File: src/rtl/mod241_pkg.sv
// rtl/mod241_pkg.sv - shared constants and FSM state type for the mod-241 serial reducer
package mod241_pkg;

  localparam int MOD241_WIDTH = 500;
  localparam int MOD241_CHUNK = 6;
  localparam int MOD241_MOD   = 241;
  localparam int MOD241_RES_W = 8;

  function automatic int nchunk(input int width, input int chunk);
    return (width + chunk - 1) / chunk;
  endfunction

  localparam int MOD241_NCHUNK = nchunk(MOD241_WIDTH, MOD241_CHUNK);

  typedef enum logic [1:0] {
    ST_IDLE = 2'd0,
    ST_RUN  = 2'd1,
    ST_DONE = 2'd2
  } state_e;

endpackage

File: src/rtl/mod241_horner_step.sv
// rtl/mod241_horner_step.sv - one Horner step: (acc * 2^CHUNK + chunk) mod MOD, purely combinational
module mod241_horner_step
  import mod241_pkg::*;
#(
  parameter int CHUNK = MOD241_CHUNK,
  parameter int MOD   = MOD241_MOD
) (
  input  logic [MOD241_RES_W-1:0] i_acc,
  input  logic [CHUNK-1:0]        i_chunk,
  output logic [MOD241_RES_W-1:0] o_acc
);

  localparam int               SUM_W = MOD241_RES_W + CHUNK;
  localparam logic [SUM_W-1:0] MOD_W = SUM_W'(MOD);

  logic [SUM_W-1:0] w_sum;

  // Concatenation is acc*2^CHUNK + chunk at full width; acc < MOD keeps it exact.
  assign w_sum = {i_acc, i_chunk};
  assign o_acc = MOD241_RES_W'(w_sum % MOD_W);

endmodule

File: src/rtl/mod241_serial_reducer.sv
// rtl/mod241_serial_reducer.sv - serial residue of a wide operand modulo 241, MSB chunk first
module mod241_serial_reducer
  import mod241_pkg::*;
#(
  parameter int WIDTH = MOD241_WIDTH,
  parameter int CHUNK = MOD241_CHUNK,
  parameter int MOD   = MOD241_MOD
) (
  input  logic             clk,
  input  logic             rst,
  input  logic             in_valid,
  output logic             in_ready,
  input  logic [WIDTH-1:0] in_data,
  output logic             out_valid,
  input  logic             out_ready,
  output logic [7:0]       out_res,
  output logic             busy
);

  localparam int               NCHUNK  = nchunk(WIDTH, CHUNK);
  localparam int               PAD_W   = NCHUNK * CHUNK;
  localparam int               IDX_W   = (NCHUNK > 1) ? $clog2(NCHUNK) : 1;
  localparam logic [IDX_W-1:0] IDX_TOP = IDX_W'(NCHUNK - 1);

  state_e           r_state;
  logic [PAD_W-1:0] r_operand;
  logic [7:0]       r_acc;
  logic [IDX_W-1:0] r_idx;
  logic             r_in_ready;
  logic             r_busy;
  logic             r_out_valid;
  logic [7:0]       r_out_res;

  logic [CHUNK-1:0] w_chunk;
  logic [7:0]       w_acc_next;

  // Operand is held still; the chunk index walks down from the zero-padded top chunk.
  assign w_chunk = r_operand[r_idx*CHUNK +: CHUNK];

  mod241_horner_step #(
    .CHUNK(CHUNK),
    .MOD  (MOD)
  ) u_step (
    .i_acc  (r_acc),
    .i_chunk(w_chunk),
    .o_acc  (w_acc_next)
  );

  always_ff @(posedge clk) begin
    if (rst) begin
      r_state     <= ST_IDLE;
      r_acc       <= '0;
      r_idx       <= '0;
      r_in_ready  <= 1'b1;
      r_busy      <= 1'b0;
      r_out_valid <= 1'b0;
      r_out_res   <= '0;
    end else begin
      case (r_state)
        ST_IDLE: begin
          if (in_valid) begin
            r_operand  <= PAD_W'(in_data);
            r_acc      <= '0;
            r_idx      <= IDX_TOP;
            r_state    <= ST_RUN;
            r_in_ready <= 1'b0;
            r_busy     <= 1'b1;
          end
        end
        ST_RUN: begin
          r_acc <= w_acc_next;
          if (r_idx == '0) begin
            r_state     <= ST_DONE;
            r_busy      <= 1'b0;
            r_out_valid <= 1'b1;
            r_out_res   <= w_acc_next;
          end else begin
            r_idx <= r_idx - 1'b1;
          end
        end
        ST_DONE: begin
          // in_ready rises only after the consume edge, so no same-cycle re-accept.
          if (out_ready) begin
            r_state     <= ST_IDLE;
            r_out_valid <= 1'b0;
            r_out_res   <= '0;
            r_in_ready  <= 1'b1;
          end
        end
        default: begin
          r_state     <= ST_IDLE;
          r_in_ready  <= 1'b1;
          r_busy      <= 1'b0;
          r_out_valid <= 1'b0;
          r_out_res   <= '0;
        end
      endcase
    end
  end

  assign in_ready  = r_in_ready;
  assign busy      = r_busy;
  assign out_valid = r_out_valid;
  assign out_res   = r_out_res;

endmodule

File: config.mk
export PLATFORM = asap7
export DESIGN_NAME = mod241_serial_reducer
export DESIGN_NICKNAME = d
export VERILOG_FILES = /design/src/rtl/mod241_pkg.sv /design/src/rtl/mod241_horner_step.sv /design/src/rtl/mod241_serial_reducer.sv
export SDC_FILE = /design/constraint.sdc
export NUM_CORES = 1
export LEC_CHECK = 0
export BUFFER_PORTS_ARGS = -buffer_cell BUFx2_ASAP7_75t_R
export CAP_MARGIN = 10
export CORE_MARGIN = 2
export CORE_UTILIZATION = 25
export CORNER = BC
export DETAILED_ROUTE_END_ITERATION = 8
export PLACE_DENSITY_LB_ADDON = 0.2
export SLEW_MARGIN = 30
export SYNTH_ARGS = -nofsm -noshare
export SYNTH_HDL_FRONTEND = slang
export SYNTH_SLANG_ARGS = --single-unit
File: constraint.sdc
# times in ps, capacitances in fF
create_clock -name clk -period 730 [get_ports clk]
set_input_delay 36.5 -clock clk [delete_from_list [all_inputs] [get_ports clk]]
set_output_delay 36.5 -clock clk [all_outputs]
set_load 2 [all_outputs]
==> results by group, run 1 <==
Status
  • Outcome: finished, violations left
  • Failing checks: hold timing

Synth
  • Synth top cells by count: 603 x AO21x1, 535 x NOR2x1, 528 x DFFHQNx1
  • Most frequent cell after synthesis: AO21x1
  • Netlist cell types: 49
  • Synth area leaders: DFFHQNx1 40%, AO21x1 14%, NOR2x1 12%
  • Area leader, netlist: DFFHQNx1
  • Proportion of netlist area held by the largest area contributor: 0.404
  • Synthesized flop and latch total: 528
  • Synth Warn #: 1
  • Post-synthesis sequential area ratio: 0.404
  • Top FF cell, synth: DFFHQNx1
  • Cells after Synth: 3052
  • Syn Area/Cell: 0.125 um2
  • Asr flop ratio synth: 0
  • Post-Syn Area: 381 um2
  • Syn nets: 3556

Final layout
  • Layout Nets: 5642
  • Share of cells above drive strength 1: 0.538
  • # fillers: 7685
  • FF+latch area: 154 um2
  • P&R area growth vs syn: 46.0%
  • Area occupied by multi-input gates: 199 um2
  • N_diodes: 0

Power
  • Pwr Density: 8490 mW/mm2
  • P_leak: 338 nW
  • Maximum VDD drop: 0.00243 V

Critical path
  • Type of origin of the critical path: register
  • Arrival time at the worst endpoint: 784 ps
  • Critical path class: register to register
  • Critical Path RT: 802 ps
  • Crit path max fanout: 63
  • Crit path capture type: register

Placed design
  • Routability cong.: 0.579
  • HPWL after DPL: 9940 um
  • Dpl ws: 18.7 ps
  • I/O Buffers: 514

Clock tree
  • Clock latency on the worst-skew pair: 87 ps
  • Root buf cell: BUFx8
  • TritonCTS clock tree: done
  • Bufs on Longest Clock Path: 3
  • Clk slew on worst S/H paths: 23 ps
  • H-tree levels: 1
  • Num Clock Sinks: 528
  • Num CTS Buffers: 31

Die
  • Total die area: 0.00185 mm2
  • Total core area: 0.00152 mm2
  • Starting Density: 0.251
  • # IOs: 515
  • Num rows: 144
  • Die H: 43.0 um
  • Die X: 43.0 um

Route
  • Routed vias/inst: 6.42
  • M2 WL: 5660 um
  • Iteration-0 DRC Markers: 733
  • Wire per inst: 2.48 um
  • DRC viols: 0
  • Post-DRT Antenna Nets: 0
  • Final WL: 13700 um
  • M3 routed WL: 6480 um
  • Via count: 35500
  • M4 wire length: 975 um
  • Drt first pass iters: 4

Global routing
  • GR Layer Usage M2: 0.190
  • M3 Use GR: 0.162
  • Grt peak-use layer: M2
  • GRT Residual Overflow: 0
  • M4 Use GR: 0.0221
  • Vias in the first global route: 28800
  • First-pass GRT wire length: 18300 um
  • Pin count of the biggest net entering global routing: 127
  • Gr usage total: 0.0809

STA
  • Max-slew headroom: 0.197
  • F_max: 1400 MHz
  • Final setup margin: 17.1 ps
  • Final setup viols: 0
  • Setup TNS: 0 ps
  • Min Tclk post-route: 713 ps
  • Worst Max-Slew Pin Slew: 257 ps
  • Slew Viols, Final: 0
  • Min Hold Slack: -1.63 ps
  • RSZ-0062 raised after global routing: false
  • Final hold violation count: 14
  • Crit share post-route: 0.977
  • Clk_skew: 10.4 ps

Min path
  • Type of the most critical hold path: primary input to register

Run
  • Max-cap violation count: 0
-- logic make-up after synthesis --
group	share of synthesized area
simple gates	0.247
buf+inv	0.0745
flops	0.404
compound gates	0.264
xor+xnor	0.0103
-- placed cells by master (no fill, tap or decap), types with 5 or more instances in the layout --
master / instances
BUFx2: 2204
AO21x1: 603
NOR2x1: 535
DFFHQNx1: 525
INVx1: 211
NAND2x1: 211
OA211x2: 207
OR3x1: 105
AND2x2: 96
OA21x2: 61
AND3x1: 54
BUFx3: 48
OAI21x1: 47
BUFx6f: 31
BUFx16f: 30
AND4x1: 16
XNOR2x2: 15
OR2x2: 14
AOI21x1: 13
AO32x1: 13
AO221x1: 9
INVx3: 9
NOR3x1: 8
OAI22x1: 7
AO31x2: 7
BUFx4f: 7
AO211x2: 6
BUFx12: 6
AOI211x1: 5
OR4x1: 5
-- layout make-up --
class                      count  area share
clock buffer                  44      0.0216
clock inverter                13     0.00241
inverter                     214      0.0170
multi-input combinational   2077       0.357
sequential                   528       0.277
tap                          361      0.0189
timing repair buffer        2286       0.306
-- final timing paths --
check,slack [ps],endpoint,cells after the start,from
min,-2,r_operand[245]$_DFFE_PP_,5,in_data[245]
min reg2reg,47,in_ready$_SDFFE_PP1P_,2,in_ready$_SDFFE_PP1P_
max,17,out_res[5]$_SDFFE_PP0P_,22,r_idx[0]$_SDFFE_PP0P_
max reg2reg,17,out_res[5]$_SDFFE_PP0P_,22,r_idx[0]$_SDFFE_PP0P_
-- metal layers --
layer  up-vias  share of wire
M7           -              0
M6           0              0
M5           0          0.042
M4         343          0.071
M3        1474           0.47
M2       19200           0.41
M1       14400              -
-- what timing repair did --
item	4_1_cts	5_1_grt
setup buffers	0	5
resized for setup	0	2
endpoints found under the hold margin	517	507
setup endpoints to repair	0	3
hold buffers	768	921
-- sequential cells by signal, indices dropped and copies added (netlist names) --
signal     count
r_state        2
r_idx          7
r_operand    500
busy           1
out_valid      1
out_res        8
in_ready       1
r_acc          8
-- metrics by stage --
step / hold slack, ps / cells / cell area, um2 / power (mW) / utilization
final: -1.63 / 5523 / 556 / 4.73 / 0.367
after global routing: -6.57 / 5523 / 556 / 4.88 / 0.367
after CTS: -41.0 / 4595 / 488 / 4.53 / 0.322
after detailed placement: 46.6 / 3770 / 419 / 3.45 / 0.276
after global placement: 45.0 / 3770 / 419 / 3.45 / 0.276
after floorplan: 40.1 / 3052 / 381 / 3.19 / -
-- worst max-delay path, cell delays in order (launching register included) --
cell and delay [ps]:
DFFHQNx3 61, BUFx6f 28, OA211x2 52, OR3x1 23, AND3x1 13, OA33x2 31
OA33x2 38, INVx1 17, AND2x2 18, AND5x2 32, OA31x2 24, XNOR2x2 31
AO32x1 38, AO22x2 37, AO32x1 27, AO21x2 23, OA21x2 25, AOI21x1 26
OA211x2 36, AO21x2 22, AND3x1 26, XNOR2x1 20, AO32x1 19
-- power by group --
| group | internal (mW) | total (mW) | leakage, nW | switching, mW |
|---|---|---|---|---|
| registers | 1.50 | 1.71 | 82.6 | 0.207 |
| clock network | 0.479 | 0.911 | 12.8 | 0.432 |
| logic | 1.17 | 2.10 | 243 | 0.928 |
No activity file was read; power rests on OpenSTA's default activity.
==> inputs of run 2 (changes only) <==
--- a/config.mk
+++ b/config.mk
@@ -8,7 +8,7 @@
 export BUFFER_PORTS_ARGS = -buffer_cell BUFx2_ASAP7_75t_R
 export CAP_MARGIN = 10
 export CORE_MARGIN = 2
-export CORE_UTILIZATION = 25
+export CORE_UTILIZATION = 35
 export CORNER = BC
 export DETAILED_ROUTE_END_ITERATION = 8
 export PLACE_DENSITY_LB_ADDON = 0.2
==> run 2 against run 1 <==
Against the previous run: die area fell by 26%; clock power grew 4.7%; sequential share of layout area barely moved; sequential cell count is the same; critical endpoint is now out_res[6]$_SDFFE_PP0P_; global-route usage grew 2.1 points; clock skew increased by 4.2 ps; the run still ends with hold timing unresolved; worst hold slack improved by 0.69 ps.
==> results by group, run 2 (same netlist as run 1, synthesis figures left out) <==
Status
  • Outcome: finished, violations left
  • Failing checks: hold timing

Power
  • Tot Pwr: 4.78 mW (+1.1%)
  • Maximum VDD drop: 0.00407 V (+67%)
  • Pwr Density: 8600 mW/mm2 (+1.2%)
  • P_leak: 339 nW (+0.44%)

Final layout
  • N_diodes: 0 (unchanged)
  • Area occupied by multi-input gates: 199 um2 (about the same)
  • Most flop-heavy register: r_operand
  • Final instance area: 556 um2 (-0.13%)
  • FF+latch area: 154 um2 (unchanged)
  • Non-Filler Instances: 5443 (-1.4%)
  • Layout Nets: 5621 (-0.37%)
  • Max reg flops: 500 (unchanged)
  • Commonest non-fill, non-tap cell in the layout: BUFx2
  • P&R area growth vs syn: 45.8%
  • # fillers: 5473 (-29%)
  • Share of cells above drive strength 1: 0.536 (-0.00178)
  • Commonest cells after routing, fill and taps aside: 2179 x BUFx2, 603 x AO21x1, 535 x NOR2x1

STA
  • Min Tclk post-route: 713 ps (+0.0262 ps)
  • Crit share post-route: 0.977 (about the same)
  • Final setup viols: 0 (unchanged)
  • Max-slew headroom: 0.170 (-0.0273)
  • Final hold violation count: 3 (-11)
  • F_max: 1400 MHz (about the same)
  • Worst Max-Slew Pin Slew: 266 ps (+8.73 ps)
  • Min Hold Slack: -0.944 ps (+0.689 ps)
  • Slew Viols, Final: 0 (unchanged)
  • Clk_skew: 14.6 ps (+4.22 ps)
  • RSZ-0062 raised after global routing: false
  • Setup TNS: 0 ps (unchanged)

Clock tree
  • Num Clock Sinks: 528 (unchanged)
  • Clock latency on the worst-skew pair: 88 ps (about the same)
  • Root buf cell: BUFx8
  • TritonCTS clock tree: done
  • Bufs on Longest Clock Path: 3 (unchanged)
  • Clk slew on worst S/H paths: 15 ps (-8 ps)
  • H-tree levels: 1 (unchanged)
  • Num CTS Buffers: 30 (-3.2%)

Critical path
  • Critical Path RT: 807 ps (+5 ps)
  • Type of origin of the critical path: register
  • Critical path class: register to register
  • Crit path max fanout: 63 (unchanged)
  • Crit path capture type: register
  • Arrival time at the worst endpoint: 790 ps (+6 ps)

Die
  • Num rows: 121 (-16%)
  • Die X: 37.0 um (-14%)
  • Starting Density: 0.354 (+0.103)
  • Die H: 37.0 um (-14%)
  • Total core area: 0.00108 mm2 (-29%)
  • # IOs: 515 (unchanged)
  • Total die area: 0.00137 mm2 (-26%)

Placed design
  • Placed insts: 3710 (-1.6%)
  • Routability cong.: 0.592 (+2.3%)
  • Placement Cell Area: 417 um2 (-0.40%)
  • HPWL after DPL: 9080 um (-8.6%)
  • I/O Buffers: 514 (unchanged)

Global routing
  • Gr usage total: 0.102 (+0.0211)
  • First-pass GRT wire length: 17300 um (-5.3%)
  • Pin count of the biggest net entering global routing: 230 (+81%)
  • GRT Residual Overflow: 0 (unchanged)
  • Vias in the first global route: 28900 (+0.41%)

Route
  • Iteration-0 DRC Markers: 1106 (+51%)
  • Via count: 36000 (+1.5%)
  • DRC viols: 0 (unchanged)
  • Drt first pass iters: 4 (unchanged)
  • Post-DRT Antenna Nets: 0 (unchanged)
  • Routed vias/inst: 6.62 (+3.0%)
  • Wire per inst: 2.38 um (-3.8%)
  • Final WL: 13000 um (-5.2%)

Run
  • Max-cap violation count: 0 (unchanged)

Min path
  • Type of the most critical hold path: primary input to register
run 2: changes by cell type in the layout (fill, tap and decap cells not counted), sizes merged:
cell	previous run	this run
BUF	2330	2311
CKINVDC	1	3
INV	226	221
run 2: stage by stage:
| step | setup slack (ps) | utilization |
|---|---|---|
| after floorplan | 85.3 | - |
| after global placement | 27.2 | 0.387 |
| after detailed placement | 19.6 | 0.387 |
| after CTS | 18.4 | 0.452 |
| after global routing | 7.06 | 0.516 |
| final | 17.1 | 0.516 |
run 2: critical path, cell delays in order (launching register included):
cell	delay (ps)
DFFHQNx3	65
BUFx6f	27
OA211x2	40
OR3x1	24
AO33x2	29
OR2x2	16
OA33x2	36
INVx1	16
AND2x2	18
AND5x2	31
OA31x2	24
XNOR2x2	32
AO32x2	35
XNOR2x1	32
OR5x1	36
AO21x1	20
OA211x2	27
AO32x1	21
OA211x2	31
AO21x2	26
OA211x2	28
OR3x1	21
AO32x1	23
run 2: worst paths after layout:
kind	slack, ps	end	startpoint	cells after the start
worst min-delay path	-0.9	r_operand[266]$_DFFE_PP_	in_data[266]	5
worst max register to register	17	out_res[6]$_SDFFE_PP0P_	r_idx[1]$_SDFFE_PP0P_	22
worst max-delay path	17	out_res[6]$_SDFFE_PP0P_	r_idx[1]$_SDFFE_PP0P_	22
worst min register to register	47	in_ready$_SDFFE_PP1P_	in_ready$_SDFFE_PP1P_	2
run 2: report_power, final:
part	switching [mW]	total, mW	internal (mW)	leakage (nW)
clock network	0.433	0.954	0.521	13.8
logic	0.921	2.10	1.18	243
registers	0.216	1.72	1.51	82.6
total	1.57	4.78	3.21	339
run 2: what timing repair did:
item | CTS | global route
setup buffers | 0 | 9
endpoints found under the setup margin | 0 | 11
hold buffers | 756 | 908
gates resized for setup | 0 | 2
endpoints found under the hold margin | 517 | 511
run 2: area by class of cell:
cell class | count | area share
clock buffers | 45 | 0.0232
clock inverters | 10 | 0.00318
inverters | 214 | 0.0170
multi-input cells | 2077 | 0.358
flip-flops and latches | 528 | 0.277
well taps | 303 | 0.0159
repair buffers | 2266 | 0.306
run 2: layer usage:
layer,GRT usage,vias up,wire (um)
M2,0.228,19300,4850
M6,0,0,0
M3,0.207,1899,6350
M4,0.0303,428,1100
M7,0,-,0
M5,0.0314,6,668
M1,-,14400,-
==> inputs of run 3 (changes only) <==
--- a/config.mk
+++ b/config.mk
@@ -11,8 +11,9 @@
 export CORE_UTILIZATION = 35
 export CORNER = BC
 export DETAILED_ROUTE_END_ITERATION = 8
+export MAX_ROUTING_LAYER = M5
 export PLACE_DENSITY_LB_ADDON = 0.2
-export SLEW_MARGIN = 30
+export SLEW_MARGIN = 15
 export SYNTH_ARGS = -nofsm -noshare
 export SYNTH_HDL_FRONTEND = slang
 export SYNTH_SLANG_ARGS = --single-unit
==> run 3 against run 2 <==
Against the previous run: sequential power about the same; critical path type unchanged; register-to-register slack about the same; first-iteration DRC count decreased by 15%; power decreased by 1.3%; the flow finishes with violations (slew limit).
==> results by group, run 3 (same netlist as run 1, synthesis figures left out) <==
Final layout
  • N_diodes: 0 (unchanged)
  • # fillers: 5536 (+1.2%)
  • P&R area growth vs syn: 45.0%
  • Share of cells above drive strength 1: 0.535 (-0.00119)
  • FF+latch area: 154 um2 (unchanged)
  • Area occupied by multi-input gates: 199 um2 (about the same)
  • Most flop-heavy register: r_operand
  • Layout Nets: 5609 (-0.21%)
  • Commonest cells after routing, fill and taps aside: 2176 x BUFx2, 603 x AO21x1, 535 x NOR2x1
  • Max reg flops: 500 (unchanged)
  • Commonest non-fill, non-tap cell in the layout: BUFx2

STA
  • F_max: 1400 MHz (-0.19%)
  • Crit share post-route: 0.978 (+0.00189)
  • Final setup viols: 0 (unchanged)
  • Min Tclk post-route: 714 ps (+1.38 ps)
  • Final hold violation count: 0 (-3)
  • Worst Max-Slew Pin Slew: 372 ps (+106 ps)
  • Clk_skew: 11.3 ps (-3.30 ps)
  • Slew Viols, Final: 62 (+62)
  • RSZ-0062 raised after global routing: false
  • Setup TNS: 0 ps (unchanged)
  • Max-slew headroom: -0.162 (-0.332)

Die
  • Die X: 37.0 um (unchanged)
  • Starting Density: 0.354 (unchanged)
  • Total core area: 0.00108 mm2 (unchanged)
  • Total die area: 0.00137 mm2 (unchanged)
  • # IOs: 515 (unchanged)
  • Die H: 37.0 um (unchanged)
  • Num rows: 121 (unchanged)

Clock tree
  • Bufs on Longest Clock Path: 3 (unchanged)
  • Clock latency on the worst-skew pair: 85 ps (-3 ps)
  • Num Clock Sinks: 528 (unchanged)
  • H-tree levels: 1 (unchanged)
  • Cts repair resizes: 0 (unchanged)
  • TritonCTS clock tree: done
  • Clk slew on worst S/H paths: 20 ps (+5 ps)
  • Num CTS Buffers: 30 (unchanged)
  • Root buf cell: BUFx8

Placed design
  • I/O Buffers: 514 (unchanged)
  • HPWL after DPL: 8930 um (-1.6%)
  • Routability cong.: 0.632 (+6.7%)

Critical path
  • Reg2Reg Launch Point: r_idx[0]$_SDFFE_PP0P_
  • Crit path capture type: register
  • Critical path class: register to register
  • Reg2Reg Depth: 22 (unchanged)
  • Crit path max fanout: 37 (-41%)
  • Critical Path RT: 807 ps (about the same)
  • Crit path from: r_idx[0]$_SDFFE_PP0P_
  • Reg2Reg Setup Slack: 16 ps (about the same)
  • Arrival time at the worst endpoint: 791 ps (about the same)
  • Type of origin of the critical path: register
  • Reg-to-reg critical path endpoint: out_res[6]$_SDFFE_PP0P_
  • Worst setup path end: out_res[6]$_SDFFE_PP0P_

Min path
  • Type of the most critical hold path: primary input to register

Route
  • Via count: 35500 (-1.5%)
  • Routed vias/inst: 6.53 (-1.3%)
  • Post-DRT Antenna Nets: 0 (unchanged)
  • Wire per inst: 2.36 um (-1.0%)
  • DRC viols: 0 (unchanged)
  • Drt first pass iters: 4 (unchanged)
  • Final WL: 12800 um (-1.2%)
  • Iteration-0 DRC Markers: 943 (-15%)

Status
  • Outcome: finished, violations left
  • Failing checks: slew limit

Power
  • Internal: 3.16 mW (-1.5%)
  • Power share of the clock group: 0.193 (-0.007)
  • P_leak: 336 nW (-0.99%)
  • Sw Ratio: 0.330 (+0.00171)
  • Maximum VDD drop: 0.00321 V (-21%)
  • Pwr Density: 8530 mW/mm2 (-0.77%)
  • Sequential Power Share: 0.365 (+0.004)
  • Comb power frac: 0.442 (+0.002)
  • Net Switching: 1.56 mW (-0.79%)
  • Tot Pwr: 4.71 mW (-1.3%)

Global routing
  • Pin count of the biggest net entering global routing: 151 (-34%)
  • First-pass GRT wire length: 17000 um (-2.1%)
  • Gr usage total: 0.131 (+0.0288)
  • Vias in the first global route: 28700 (-0.68%)
  • GRT Residual Overflow: 0 (unchanged)

Run
  • Max-cap violation count: 0 (unchanged)
[run 3: changes by cell type in the layout (fill, tap and decap cells not counted), moves of 2 or more]
cell | previous run | this run
INVx6 | 0 | 3
BUFx3 | 60 | 52
BUFx4f | 4 | 6
BUFx12 | 6 | 2
BUFx2 | 2179 | 2176
BUFx6f | 21 | 24
BUFx16f | 30 | 28
INVx3 | 5 | 7
BUFx24 | 8 | 5
[run 3: final cells by class]
class | instances | area share
Inverter | 214 | 0.0171
Clock buffer | 42 | 0.0217
Clock inverter | 14 | 0.00364
Sequential cell | 528 | 0.279
Tap cell | 303 | 0.0160
Timing Repair Buffer | 2254 | 0.303
Multi-Input combinational cell | 2077 | 0.360
[run 3: power by group through the flow]
stage,clock [mW],sequential (mW),combinational (mW)
detailed placement,0,1.75,1.66
finish,0.912,1.72,2.08
global placement,0,1.75,1.66
global route,0.949,1.73,2.17
CTS,0.919,1.72,1.85
floorplan,0,1.72,1.47
[run 3: worst max-delay path, stage by stage, from the launching register on]
cell,delay (ps)
DFFHQNx3,61
BUFx6f,22
OA211x2,51
OR3x1,21
AND3x1,17
OA33x2,34
OA31x2,29
AND4x2,22
XNOR2x1,21
AND5x2,36
OA31x2,24
XNOR2x2,32
AO32x1,38
XNOR2x1,35
OR5x1,36
AO21x1,19
OA211x2,26
AO32x1,22
OA211x2,31
AO21x2,26
OA211x2,29
OR3x1,22
AO32x1,23
[run 3: worst min path at each step]
| stage | startpoint | endpoint | slack, ps | cells after the start |
|---|---|---|---|---|
| 4_1_cts | in_data[30] | r_operand[30]$_DFFE_PP_ | -38 | 2 |
| 2_1_floorplan | in_data[0] | r_operand[0]$_DFFE_PP_ | 40 | 1 |
| 6_report | in_data[414] | r_operand[414]$_DFFE_PP_ | 0.5 | 5 |
| 3_5_place_dp | out_res[6]$_SDFFE_PP0P_ | out_res[6]$_SDFFE_PP0P_ | 47 | 2 |
| 3_3_place_gp | out_res[6]$_SDFFE_PP0P_ | out_res[6]$_SDFFE_PP0P_ | 46 | 2 |
| 5_1_grt | in_data[414] | r_operand[414]$_DFFE_PP_ | -4 | 5 |
[run 3: what timing repair did]
action	4_1_cts	5_1_grt
setup endpoints to repair	0	10
setup buffers	0	4
hold buffers	756	906
endpoints found under the hold margin	517	414
[run 3: per-layer routing]
metal | track usage | wire length (um) | vias up
M1 | - | - | 14400
M2 | 0.233 | 4880 | 18900
M3 | 0.198 | 6230 | 1775
M4 | 0.0246 | 1090 | 399
M5 | 0.0341 | 629 | 0
M6 | - | 0 | 0
M7 | - | 0 | -
[run 3: through the flow]
| step | instances | setup slack (ps) | instance area [um2] | hold WS, ps | util |
|---|---|---|---|---|---|
| floorplan | 3052 | 85.3 | 381 | 40.1 | - |
| global placement | 3709 | 21.8 | 417 | 46.5 | 0.387 |
| detailed placement | 3709 | 12.1 | 417 | 46.6 | 0.387 |
| CTS | 4521 | 18.6 | 486 | -38.1 | 0.451 |
| global route | 5432 | 0.967 | 553 | -4.23 | 0.514 |
| finish | 5432 | 15.7 | 553 | 0.524 | 0.514 |
